`src/rtl/uart_pkg.sv`:
```
// Shared UART definitions used by both the transmit and receive sides:
// frame state encoding, parity-type constants, frame lengths and a vote helper.
package uart_pkg;

    typedef enum logic [2:0] {
        IDLE,
        START,
        DATA,
        PARITY,
        STOP
    } uart_state_e;

    localparam logic PAR_EVEN = 1'b0;
    localparam logic PAR_ODD  = 1'b1;

    // Frame length in bit periods: start + 8 data + stop, plus optional parity.
    localparam int FRAME_BITS_NO_PAR = 10;
    localparam int FRAME_BITS_PAR    = 11;

    function automatic int frame_bits(input logic par_en);
        return par_en ? FRAME_BITS_PAR : FRAME_BITS_NO_PAR;
    endfunction

    function automatic logic majority3(input logic a, input logic b, input logic c);
        return (a & b) | (a & c) | (b & c);
    endfunction

endpackage

```
`src/rtl/uart_rx_sampler.sv`:
```
// Receive-line front end: 2-flop synchronizer, per-bit oversample counter and a
// 3-sample majority vote taken around the centre of each bit period.
module uart_rx_sampler
    import uart_pkg::*;
#(
    parameter int OVERSAMPLE = 8
) (
    input  logic clk,
    input  logic rst,
    input  logic rx_in,
    input  logic run,
    output logic rx_s,
    output logic bit_val,
    output logic bit_done
);

    localparam int CW = (OVERSAMPLE > 1) ? $clog2(OVERSAMPLE) : 1;

    localparam logic [CW-1:0] SAMPLE_0 = CW'(OVERSAMPLE / 2 - 1);
    localparam logic [CW-1:0] SAMPLE_1 = CW'(OVERSAMPLE / 2);
    localparam logic [CW-1:0] SAMPLE_2 = CW'(OVERSAMPLE / 2 + 1);
    localparam logic [CW-1:0] LAST     = CW'(OVERSAMPLE - 1);

    logic [1:0]    sync_q;
    logic [CW-1:0] edge_cnt;
    logic [2:0]    samples;
    logic          vote_2;

    // NOTE: sequential state uses non-blocking (<=) so every flop samples the
    // pre-edge value of every other flop, independent of statement order.
    always_ff @(posedge clk) begin
        if (rst) begin
            sync_q   <= 2'b11;
            edge_cnt <= '0;
            samples  <= 3'b111;
        end else begin
            sync_q <= {sync_q[0], rx_in};

            if (!run || edge_cnt == LAST) begin
                edge_cnt <= '0;
            end else begin
                edge_cnt <= edge_cnt + CW'(1);
            end

            if (edge_cnt == SAMPLE_0) samples[0] <= sync_q[1];
            if (edge_cnt == SAMPLE_1) samples[1] <= sync_q[1];
            if (edge_cnt == SAMPLE_2) samples[2] <= sync_q[1];
        end
    end

    // With OVERSAMPLE=4 the third sample point coincides with the decision cycle.
    assign vote_2 = (SAMPLE_2 == LAST) ? sync_q[1] : samples[2];

    assign rx_s     = sync_q[1];
    assign bit_val  = majority3(samples[0], samples[1], vote_2);
    assign bit_done = (edge_cnt == LAST);

endmodule

```
`src/rtl/uart_rx.sv`:
```
// UART receiver: frame FSM, LSB-first deserializer, parity and stop checks.
// Good words are presented on P_DATA with a one-cycle data_valid strobe.
module uart_rx
    import uart_pkg::*;
#(
    parameter int DATA_WIDTH = 8,
    parameter int OVERSAMPLE = 8
) (
    input  logic                  CLK,
    input  logic                  RST,
    input  logic                  RX_IN,
    input  logic                  party_en,
    input  logic                  party_typ,
    output logic [DATA_WIDTH-1:0] P_DATA,
    output logic                  data_valid,
    output logic                  par_err,
    output logic                  stp_err
);

    localparam int BW = (DATA_WIDTH > 1) ? $clog2(DATA_WIDTH) : 1;
    localparam logic [BW-1:0] LAST_BIT = BW'(DATA_WIDTH - 1);

    uart_state_e           state, state_nxt;
    logic [BW-1:0]         bit_cnt, bit_cnt_nxt;
    logic [DATA_WIDTH-1:0] shift_reg, shift_nxt;
    logic [DATA_WIDTH:0]   shift_cat;
    logic                  par_fail, par_fail_nxt;
    logic                  par_en_q, par_typ_q, cfg_load;
    logic                  exp_par;
    logic                  dv_nxt, pe_nxt, se_nxt;
    logic                  rx_s, bit_val, bit_done, run;

    // The counter idles at 0 and starts on the cycle IDLE first sees the line low.
    assign run = (state != IDLE) || !rx_s;

    uart_rx_sampler #(
        .OVERSAMPLE(OVERSAMPLE)
    ) u_sampler (
        .clk     (CLK),
        .rst     (RST),
        .rx_in   (RX_IN),
        .run     (run),
        .rx_s    (rx_s),
        .bit_val (bit_val),
        .bit_done(bit_done)
    );

    assign shift_cat = {bit_val, shift_reg};
    assign exp_par   = (par_typ_q == PAR_ODD) ? ~^shift_reg : ^shift_reg;

    // NOTE: every signal written here gets a default first, so no path through
    // the case statement leaves a value unassigned and infers a latch.
    always_comb begin
        state_nxt    = state;
        bit_cnt_nxt  = bit_cnt;
        shift_nxt    = shift_reg;
        par_fail_nxt = par_fail;
        cfg_load     = 1'b0;
        dv_nxt       = 1'b0;
        pe_nxt       = 1'b0;
        se_nxt       = 1'b0;

        case (state)
            IDLE: begin
                if (!rx_s) begin
                    state_nxt    = START;
                    cfg_load     = 1'b1;
                    bit_cnt_nxt  = '0;
                    par_fail_nxt = 1'b0;
                end
            end
            START: begin
                if (bit_done) state_nxt = bit_val ? IDLE : DATA;
            end
            DATA: begin
                if (bit_done) begin
                    shift_nxt = shift_cat[DATA_WIDTH:1];
                    if (bit_cnt == LAST_BIT) begin
                        bit_cnt_nxt = '0;
                        state_nxt   = par_en_q ? PARITY : STOP;
                    end else begin
                        bit_cnt_nxt = bit_cnt + BW'(1);
                    end
                end
            end
            PARITY: begin
                if (bit_done) begin
                    if (bit_val != exp_par) par_fail_nxt = 1'b1;
                    state_nxt = STOP;
                end
            end
            STOP: begin
                if (bit_done) begin
                    se_nxt    = !bit_val;
                    pe_nxt    = par_fail;
                    dv_nxt    = bit_val && !par_fail;
                    state_nxt = IDLE;
                end
            end
            default: state_nxt = IDLE;
        endcase
    end

    // NOTE: the shift register is reset along with the control state; it is a
    // single word, so clearing it keeps X out of simulation at no real cost.
    always_ff @(posedge CLK) begin
        if (RST) begin
            state      <= IDLE;
            bit_cnt    <= '0;
            shift_reg  <= '0;
            par_fail   <= 1'b0;
            par_en_q   <= 1'b0;
            par_typ_q  <= PAR_EVEN;
            P_DATA     <= '0;
            data_valid <= 1'b0;
            par_err    <= 1'b0;
            stp_err    <= 1'b0;
        end else begin
            state      <= state_nxt;
            bit_cnt    <= bit_cnt_nxt;
            shift_reg  <= shift_nxt;
            par_fail   <= par_fail_nxt;
            data_valid <= dv_nxt;
            par_err    <= pe_nxt;
            stp_err    <= se_nxt;
            if (cfg_load) begin
                par_en_q  <= party_en;
                par_typ_q <= party_typ;
            end
            if (dv_nxt) P_DATA <= shift_reg;
        end
    end

endmodule

```
`config.mk`:
```
export PLATFORM = asap7
export DESIGN_NAME = uart_rx
export DESIGN_NICKNAME = d
export VERILOG_FILES = /design/src/rtl/uart_pkg.sv /design/src/rtl/uart_rx_sampler.sv /design/src/rtl/uart_rx.sv
export SDC_FILE = /design/constraint.sdc
export NUM_CORES = 1
export LEC_CHECK = 0
export BUFFER_PORTS_ARGS = -buffer_cell BUFx2_ASAP7_75t_R
export CAP_MARGIN = 0
export CORE_ASPECT_RATIO = 1.1
export CORE_UTILIZATION = 62
export CORNER = BC
export DETAILED_ROUTE_END_ITERATION = 7
export PLACE_DENSITY = 0.89
export SLEW_MARGIN = 40
export SYNTH_ARGS = -nofsm -noshare
export SYNTH_HDL_FRONTEND = slang
export SYNTH_HIERARCHICAL = 1
export SYNTH_MINIMUM_KEEP_SIZE = 0
export SYNTH_SLANG_ARGS = --single-unit
```
`constraint.sdc`:
```
# times in ps, capacitances in fF
create_clock -name CLK -period 320 [get_ports CLK]
set_input_delay 48 -clock CLK [delete_from_list [all_inputs] [get_ports CLK]]
set_output_delay 48 -clock CLK [all_outputs]
set_load 5 [all_outputs]
```
Word-level counts from Yosys, hierarchy flattened
Index checks and enable logic that the tools add are counted.

word-level totals
  flip-flop bits (word level) = 36
  input bits = 5
  output and inout bits = 11
  logic and storage cells = 82

cells by class
  bitwise gates (word level) = 7
  add/sub/neg operators = 2
  multiplexer cells = 22
  equal/unequal tests = 17
  reduce and logical (&&, ||, !) cells = 19

operator list
  cell                                           number
  2-to-1 mux 3 bit                               10
  == test 3 bit, second input constant           5
  one-hot mux 3 bit (5 select lines)             1
  inequality test 2 bit, second input constant   7
  == test 3 x 2 -> 1 bit, second input constant  3
  2-to-1 mux 1 bit                               8
  XNOR reduction 8 bit                           1
  XOR reduction 8 bit                            1
  adder 3 x 1 -> 3 bit, second input constant    2
  one-hot mux 3 bit (2 select lines)             1
  AND reduction 6 bit                            1
  logical NOT 1 bit                              4
  AND reduction 4 bit                            1
  nonzero test 2 bit                             2
  bitwise AND 1 bit                              3
  == test 3 x 1 -> 1 bit, second input constant  1
  logical NOT 3 bit                              1
  AND reduction 3 bit                            1
  nonzero test 3 bit                             1
  OR reduction 3 bit                             1
  logical OR 1 bit                               2
  2-to-1 mux 2 bit                               1
  NOT 1 bit                                      2
  OR 1 bit                                       2
  5 further kinds                                5

Longest topological paths before layout
Gate-level depths: netlist of the first run.

  depth after elaboration = 7
  gate-level depth with buffers = 7
  gate-level depth less buffers = 7

Cells and area by module
Netlist of the first run, hierarchy kept.

by module, submodules not included
  module           cells each  sequential area each (sq um)  area an instance (sq um)  times used
  uart_rx          155         8.165                         20.558                    1
  uart_rx_sampler  35          2.333                         5.001                     1

Least setup slack after synthesis of the first run
OpenSTA, ideal clock, no wires.

  path type = register -> register
  start point = register u_sampler.edge_cnt[0]
  end point = register state[2]
  data arrival time = 183.2 ps
  buffers on the path = 0
  period minus slack after synthesis = 198.3 ps
  setup slack = 121.7 ps
  setup time = 15.1 ps
  stages on the path, launching flop included = 8
  required time = 304.9 ps
  path through = DFFHQNx1 -> OR2x6 -> NOR2x1 -> INVx1 -> NAND3x1 -> OA31x2 -> AND4x2 -> OA21x2

between the ends
  cells in the longest elaborated chain, start to end = 3
  elaborated cells between the ends (all ways) = 6
  those cells by class = eq/ne: 5; reduce/logical: 1

RTL lines
  item                                    line                   source
  start: declaration                      uart_rx_sampler.sv:25  logic [CW-1:0] edge_cnt;
  start signal: assignment                uart_rx_sampler.sv:42  edge_cnt <= edge_cnt + CW'(1);
  == test 3 bit *                         uart_rx_sampler.sv:56  assign bit_done = (edge_cnt == LAST);
  via bit_done                            uart_rx.sv:31          logic rx_s, bit_val, bit_done, run;
  inequality test 2 bit (no source line)  --
  AND reduction 6 bit (no source line) *  --
  end signal: assignment                  uart_rx.sv:119         state <= state_nxt;
  end: declaration                        uart_rx.sv:23          uart_state_e state, state_nxt;

Mark *: on every way through the listed nets, which the timed path passes. The rest lies on a longest branch.
A chain may end at the register's enable or synchronous reset.

Worst setup path after layout of the first run
  start point = register state[2]
  end point = register bit_cnt[0]

between the ends
  cells in the longest elaborated chain, start to end = 3
  elaborated cells between the ends (all ways) = 7
  those cells by class = eq/ne: 3; mux: 1; reduce/logical: 3

RTL lines
  item                                                                          line            source
  == test 3 x 2 -> 1 bit or logical NOT 3 bit (tied branches)                   uart_rx.sv:63   case (state)
  inequality test 2 bit (no source line) or nonzero test 2 bit (tied branches)  --
  AND reduction 3 bit (no source line)                                          --
  end signal: assignment                                                        uart_rx.sv:120  bit_cnt <= bit_cnt_nxt;
  end: declaration                                                              uart_rx.sv:24   logic [BW-1:0] bit_cnt, bit_cnt_nxt;

Several ways; a longest one is shown, not always the timed one.

==> results.py, run 1 <==
metrics = {
    "run_status": {
        "status": "finished clean",
    },
    "synth": {
        "synth_cell_types": 34,
        "synth_top_area_share_pct": 41.1,
        "yosysWarnings": 33,
        "syn_area_um2": 25.6,
        "synth.avg_cell_area_um2": 0.135,
        "synth_nets": 195,
        "ys_ff_latch": 36,
        "synth_top_cell_by_area": "DFFHQNx1",
        "ys_seq_area_share_pct": 41.1,
        "ys_top_cells_by_area": "DFFHQNx1 41%, OA211x2 9.1%, NAND2x1 8.2%, INVx1 5.6%, XNOR2x2 5.6%",
        "syn_inst": 190,
    },
    "worst_setup_path": {
        "critPathTopFamily": "simple AND/OR/NAND/NOR gates",
        "r2r-start": "state[2]",
        "crit_arrival_ps": 243,
        "cp.buffers_inverters": 0,
        "endpoint_kind": "flop",
        "crit_path_max_fanout": 15,
        "startpoint": "state[2]",
        "slowest_delay_ps": 69,
        "crit_top_cell": "AND3x1",
        "cp_cell_sequence": "AND2x4, AND3x1, XNOR2x2, AND3x1",
        "cp-start-kind": "flop",
        "cp_slowest_cell": "DFFHQNx1",
        "worstSetupPathType": "reg -> reg",
        "required_ps": 349,
    },
    "placed_design": {
        "hpwl_um": 272,
        "pre_cts_slack_ps": 105,
        "io_buffers": 15,
        "gp_congestion": 0.486,
    },
    "floorplan": {
        "io_pins": 16,
        "rows": 24,
        "die_height_um": 8.73,
        "dieArea_um2": 70.9,
        "initial_core_util_pct": 65.2,
        "die_width_um": 8.12,
        "core_um2": 39.2,
    },
    "detailed_routing": {
        "drt-wirelength-per-cell_um": 1.40,
        "viasPerCell": 6.17,
        "drt_iter0_drc": 35,
        "vias": 1568,
        "wl_um": 356,
        "dr.pass1.iters": 3,
        "drc": 0,
        "ant_nets": 0,
    },
    "cells_and_area": {
        "final_common_cell": "DFFHQNx1",
        "nets": 210,
        "layout_common_cells": "36 x DFFHQNx1, 33 x INVx1, 24 x NAND2x1",
        "area.growth.synth_to_final_pct": 8.56,
        "num_antenna_cells": 0,
        "seqCellArea_um2": 10.5,
        "fillerInstances": 187,
        "multi_input_area_um2": 12.4,
        "layout-drive-gt1-share_pct": 38.8,
    },
    "clocking": {
        "worstSkewPairLatency_ps": 37,
        "cts_root_buf": "BUFx2",
        "cts_setup_buffers": 0,
        "cts_buffers": 5,
        "htreeDepth": 2,
        "cts_resized": 0,
        "clockBufferDepth": 2,
        "path_clk_slew_ps": 22,
        "cts.sinks": 36,
        "tritoncts": "done",
        "hold_buffers": 0,
    },
    "power_and_ir_drop": {
        "power.density_mw_per_mm2": 10500,
        "p_leak_nw": 18.8,
        "ir_drop_uv": 2250,
    },
    "sta": {
        "hold_violations": 0,
        "finClkSkew_ps": 2.53,
        "slew_headroom_pct": 64.2,
        "finalMaxSlewViolations": 0,
        "finalSetupTns_ps": 0,
        "max_freq_ghz": 4.68,
        "finalWorstSetupSlack_ps": 106,
        "rsz0062_at_grt": "no",
        "setup_viol": 0,
        "finalCritPeriodShare_pct": 66.7,
        "worst_pin_slew_ps": 115,
        "timing.final.crit_period_ps": 214,
        "hold_ws_ps": 22.8,
    },
    "job": {
        "drv_cap": 0,
    },
    "global_routing": {
        "grt_pass1_wl_um": 615,
        "grt_max_degree": 28,
        "grt_overflow": 0,
        "grt_pass1_vias": 1453,
        "globalRouteTotalUtil_pct": 6.72,
    },
    "min_path": {
        "hold_class": "in -> reg",
        "min_from": "RX_IN",
    },
}
[cells in the mapped netlist, drive strengths merged]
library cell and instances:
AND2 7, AND3 17, AND4 3, AO21 2
AO32 1, AOI21 2, AOI211 1, BUF 7
DFFHQN 36, INV 36, MAJ 1, NAND2 24
NAND3 2, NOR2 1, OA21 8, OA211 20
OA31 1, OAI21 1, OR2 2, OR3 2
OR5 3, XNOR2 12, XOR2 1
[report_power, final]
group          internal, W  switching (W)  leakage [nW]
Sequential        0.000172     0.00000345          5.75
Combinational    0.0000132      0.0000142          12.6
Clock            0.0000365      0.0000533         0.391
Total             0.000222      0.0000710          18.8
[area by class of cell]
| cell class | count | area share, % |
|---|---|---|
| inverters | 36 | 6.31 |
| clock buffers | 8 | 2.26 |
| well taps | 48 | 5.04 |
| repair buffers | 15 | 3.94 |
| multi-input cells | 111 | 44.6 |
| flip-flops and latches | 36 | 37.8 |
[final timing paths]
path / endpoint / slack, ps / cells past startpoint
max: bit_cnt[0] / 106 / 4
min: u_sampler/sync_q[0] / 23 / 2
max reg2reg: bit_cnt[0] / 106 / 4
min reg2reg: u_sampler/sync_q[1] / 31 / 1
[cell families after synthesis]
logic type	count (synthesis)	synth area share, %
and+or+nand+nor	61	23.2
buffers and inverters	43	10.5
AOI/OAI and AO/OA	36	16.4
DFF	36	41.1
xor gates and xnor gates	13	8.33
adders and majority gates	1	0.513
[stage by stage]
| stage | instance area (um^2) | util, % | power, W | std cells |
|---|---|---|---|---|
| 3_5_place_dp | 27.1 | 69.2 | 0.000210 | 246 |
| 5_1_grt | 27.7 | 70.8 | 0.000300 | 254 |
| 4_1_cts | 27.7 | 70.8 | 0.000293 | 254 |
| 3_3_place_gp | 27.1 | 69.2 | 0.000209 | 246 |
| 6_report | 27.7 | 70.8 | 0.000293 | 254 |
| 2_1_floorplan | 25.6 | - | 0.000206 | 190 |
[metal layers]
metal	wire length [um]	part of all wire, %	GRT usage, %
M7	0	0	0
M6	0	0	0
M5	9	2.5	2.25
M3	174	49	12.7
M4	26	7.3	3.30
M2	145	41	14.6
No activity file was read; power rests on OpenSTA's default activity.
==> run 2: changes to the inputs <==
Settings changed: CORE_UTILIZATION 62 to 59, PLACE_DENSITY 0.89 to 0.85.
Clock period 320 ps to 210 ps, I/O delays scaled along.
==> run 2 against run 1 <==
  * Clock skew up 0.70 ps
  * Final cell count increased by 3.1%
  * Sequential share of layout area shrank 0.95 points
  * Utilization down 2.9 points
  * Worst hold slack worse by 18 ps
  * Combinational power grew 67%
  * Clock power increased by 72%
==> results.py, run 2 (synthesis gave the netlist of run 1 again) <==
metrics = {
    "clocking": {
        "cts_resized": 0,
        "path_clk_slew_ps": 23,
        "clockBufferDepth": 2,
        "cts_setup_buffers": 0,
        "hold_buffers": 0,
        "worstSkewPairLatency_ps": 38,
        "cts_buffers": 5,
        "cts_root_buf": "BUFx2",
        "htreeDepth": 2,
        "cts.sinks": 36,
        "tritoncts": "done",
    },
    "detailed_routing": {
        "ant_nets": 0,
        "drt-wirelength-per-cell_um": 1.44,
        "dr.pass1.iters": 2,
        "wl_um": 377,
        "drt_iter0_drc": 24,
        "drc": 0,
        "viasPerCell": 6.08,
        "vias": 1592,
    },
    "sta": {
        "rsz0062_at_grt": "no",
        "finClkSkew_ps": 3.24,
        "finalCritPeriodShare_pct": 92.3,
        "max_freq_ghz": 5.16,
        "finalMaxSlewViolations": 0,
        "setup_viol": 0,
        "hold_violations": 0,
        "finalWorstSetupSlack_ps": 16.1,
        "finalSetupTns_ps": 0,
        "worst_pin_slew_ps": 103,
        "timing.final.crit_period_ps": 194,
        "slew_headroom_pct": 67.7,
    },
    "floorplan": {
        "initial_core_util_pct": 61.0,
        "io_pins": 16,
        "rows": 25,
        "core_um2": 41.9,
        "dieArea_um2": 73.7,
        "die_width_um": 8.28,
        "die_height_um": 8.90,
    },
    "placed_design": {
        "pre_cts_slack_ps": 17.2,
        "gp_congestion": 0.491,
        "hpwl_um": 283,
        "io_buffers": 15,
    },
    "power_and_ir_drop": {
        "power.density_mw_per_mm2": 16400,
        "p_leak_nw": 19.8,
        "ir_drop_uv": 3080,
        "power.total_w": 0.000466,
    },
    "worst_setup_path": {
        "cp-start-kind": "flop",
        "cp_cell_sequence": "OR2x6, NOR2x1, INVx1, NAND3x1, OA31x2, AND4x2, OA21x2",
        "slowest_delay_ps": 43,
        "cp_slowest_cell": "DFFHQNx1",
        "critPathTopFamily": "simple AND/OR/NAND/NOR gates",
        "cp.buffers_inverters": 1,
        "endpoint_kind": "flop",
        "crit_arrival_ps": 224,
        "rrSetupSlack_ps": 16,
        "worstSetupPathType": "reg -> reg",
        "required_ps": 240,
        "crit_path_max_fanout": 5,
    },
    "global_routing": {
        "grt_pass1_vias": 1565,
        "grt_max_degree": 26,
        "grt_pass1_wl_um": 649,
        "grt_overflow": 0,
        "globalRouteTotalUtil_pct": 6.97,
    },
    "run_status": {
        "status": "finished clean",
    },
    "min_path": {
        "hold_class": "in -> reg",
    },
    "cells_and_area": {
        "nets": 217,
        "utilization_pct": 67.9,
        "final_common_cell": "DFFHQNx1",
        "fillerInstances": 204,
        "area.growth.synth_to_final_pct": 11.4,
        "num_antenna_cells": 0,
        "layout_common_cells": "36 x DFFHQNx1, 33 x INVx1, 24 x NAND2x1",
        "layout-drive-gt1-share_pct": 40.6,
    },
    "job": {
        "drv_cap": 0,
    },
}
[run 2: report_power, final]
part	leakage, nW	total (W)	internal [W]	switching (W)
Combinational	13.6	0.0000459	0.0000218	0.0000241
Sequential	5.75	0.000266	0.000262	0.00000416
Clock	0.489	0.000154	0.0000703	0.0000835
Total	19.8	0.000466	0.000354	0.000112
[run 2: per-stage QoR]
stage	hold WS (ps)	area, um^2	cells
CTS	4.14	28.5	262
detailed placement	31.7	27.8	255
floorplan	26.8	25.6	190
global placement	31.1	27.8	255
global route	2.09	28.5	262
finish	5.03	28.5	262
[run 2: cell type report]
cell class | instances | area, um^2 | area share (%)
clock buffer | 7 | 0.671 | 2.36
sequential | 36 | 10.5 | 36.9
tap | 50 | 1.46 | 5.12
timing repair buffer | 22 | 1.71 | 5.99
multi-input combinational | 111 | 12.4 | 43.5
inverter | 36 | 1.75 | 6.15
[run 2: per-layer routing]
layer | track usage (%) | routed length (um) | up-vias
M3 | 13.8 | 192 | 51
M2 | 14.4 | 150 | 866
M1 | - | - | 662
M5 | 2.94 | 11 | 0
M7 | 0 | 0 | -
M4 | 2.79 | 23 | 13
M6 | 0 | 0 | 0
[run 2: final timing paths]
path	start	cells past startpoint	to
worst max-delay path	u_sampler/edge_cnt[0]	7	state[2]
worst min-delay path	RX_IN	2	u_sampler/sync_q[0]
worst max register to register	u_sampler/edge_cnt[0]	7	state[2]
worst min register to register	u_sampler/sync_q[0]	1	u_sampler/sync_q[1]
==> run 3: changes to the inputs <==
Settings changed: PLACE_DENSITY 0.85 to 0.88, SKIP_LAST_GASP from default to 1.
==> run 3 against run 2 <==
  * Sequential share of layout area shrank 0.59 points
  * Global-route usage shrank 0.48 points
  * Combinational power is essentially flat
  * Utilization grew 1.1 points
  * Power grew 10%
==> results.py, run 3 (synthesis gave the netlist of run 1 again) <==
metrics = {
    "sta": {
        "hold_violations": 0,
        "max_freq_ghz": 5.27,
        "finalCritPeriodShare_pct": 90.3,
        "hold_ws_ps": 4.86,
        "setup_viol": 0,
        "rsz0062_at_grt": "no",
        "worst_pin_slew_ps": 56.6,
        "slew_headroom_pct": 82.3,
        "timing.final.crit_period_ps": 190,
        "finClkSkew_ps": 2.83,
        "finalWorstSetupSlack_ps": 20.4,
        "finalSetupTns_ps": 0,
        "finalMaxSlewViolations": 0,
    },
    "cells_and_area": {
        "final_common_cell": "DFFHQNx1",
        "area.growth.synth_to_final_pct": 13.2,
        "fin_cells": 264,
        "fillerInstances": 208,
        "layout-drive-gt1-share_pct": 41.1,
        "layout_common_cells": "36 x DFFHQNx1, 33 x INVx1, 24 x NAND2x1",
        "nets": 218,
        "num_antenna_cells": 0,
    },
    "detailed_routing": {
        "dr.pass1.iters": 3,
        "drt-wirelength-per-cell_um": 1.31,
        "drc": 0,
        "ant_nets": 0,
        "viasPerCell": 5.91,
        "wl_um": 347,
        "drt_iter0_drc": 39,
        "vias": 1560,
    },
    "floorplan": {
        "initial_core_util_pct": 61.0,
        "rows": 25,
        "dieArea_um2": 73.7,
        "core_um2": 41.9,
        "die_height_um": 8.90,
        "die_width_um": 8.28,
        "io_pins": 16,
    },
    "global_routing": {
        "globalRouteTotalUtil_pct": 6.49,
        "grt_overflow": 0,
        "grt_pass1_vias": 1463,
        "grt_pass1_wl_um": 604,
        "grt_max_degree": 18,
    },
    "power_and_ir_drop": {
        "power.total_w": 0.000513,
        "swShare_pct": 22.7,
        "p_leak_nw": 20.3,
        "ir_drop_uv": 4150,
        "power_frac_seq_pct": 51.9,
        "p_int_w": 0.000397,
        "power.density_mw_per_mm2": 17700,
        "comb_power_share_pct": 8.9,
        "clkPwrFrac_pct": 39.2,
        "power.switching_w": 0.000116,
    },
    "worst_setup_path": {
        "crit_path_max_fanout": 5,
        "startpoint": "u_sampler/edge_cnt[0]",
        "required_ps": 241,
        "worstSetupPathType": "reg -> reg",
        "rrSetupSlack_ps": 20,
        "crit_arrival_ps": 221,
        "endpoint_kind": "flop",
        "cp-start-kind": "flop",
        "r2r-start": "u_sampler/edge_cnt[0]",
    },
    "run_status": {
        "status": "finished clean",
    },
    "clocking": {
        "cts_root_buf": "BUFx2",
        "cts_setup_buffers": 0,
        "cts_buffers": 5,
        "path_clk_slew_ps": 25,
        "cts_resized": 0,
        "tritoncts": "done",
        "hold_buffers": 0,
        "cts.sinks": 36,
        "htreeDepth": 2,
        "clockBufferDepth": 2,
        "worstSkewPairLatency_ps": 39,
    },
    "placed_design": {
        "gp_congestion": 0.501,
        "io_buffers": 15,
        "pre_cts_slack_ps": 20.0,
        "hpwl_um": 257,
        "post-place-cells": 256,
    },
    "min_path": {
        "hold_class": "in -> reg",
        "min_from": "RX_IN",
    },
    "job": {
        "drv_cap": 0,
    },
}
-- run 3: cell count changes in the layout (fill, tap and decap cells not counted) --
cell,before,now
BUFx12,1,0
BUFx6f,0,1
BUFx4f,0,1
BUFx24,0,1
-- run 3: power by group through the flow --
stage                     logic (W)  clock network (W)  registers (W)
after floorplan           0.0000371                  0       0.000277
after global placement    0.0000451                  0       0.000277
after detailed placement  0.0000452                  0       0.000277
after CTS                 0.0000453           0.000204       0.000266
after global routing      0.0000476           0.000211       0.000266
final                     0.0000456           0.000201       0.000266
-- run 3: layer usage --
layer	wire length (um)	GRT usage [%]	up-vias
M7	0	0	-
M6	0	0	0
M5	13	3.24	0
M4	26	3.02	11
M3	164	11.7	58
M2	142	14.0	828
M1	-	-	663
-- run 3: worst paths after layout --
kind,cells past startpoint,endpoint
max,7,state[2]
min,2,u_sampler/sync_q[0]
max reg2reg,7,state[2]
min reg2reg,1,u_sampler/sync_q[1]
-- run 3: cell type report --
type                    instances  area [um^2]  share of cell area [%]
multi-input cells             111         12.4                    42.8
flip-flops and latches         36         10.5                    36.3
repair buffers                 23         1.85                    6.40
inverters                      36         1.75                    6.05
well taps                      50         1.46                    5.04
clock buffers                   8        0.991                    3.43
-- run 3: metrics by stage --
stage | cell area, um^2 | util, %
final | 28.9 | 69.0
after global routing | 28.9 | 69.0
after CTS | 28.9 | 69.0
after detailed placement | 27.9 | 66.6
after global placement | 27.9 | 66.6
after floorplan | 25.6 | -
-- run 3: worst max-delay path, stage by stage, from the launching register on --
cell	delay [ps]
DFFHQNx1	44
OR2x6	24
NOR2x1	15
INVx1	15
NAND3x1	13
OA31x2	28
AND4x2	27
OA21x2	16
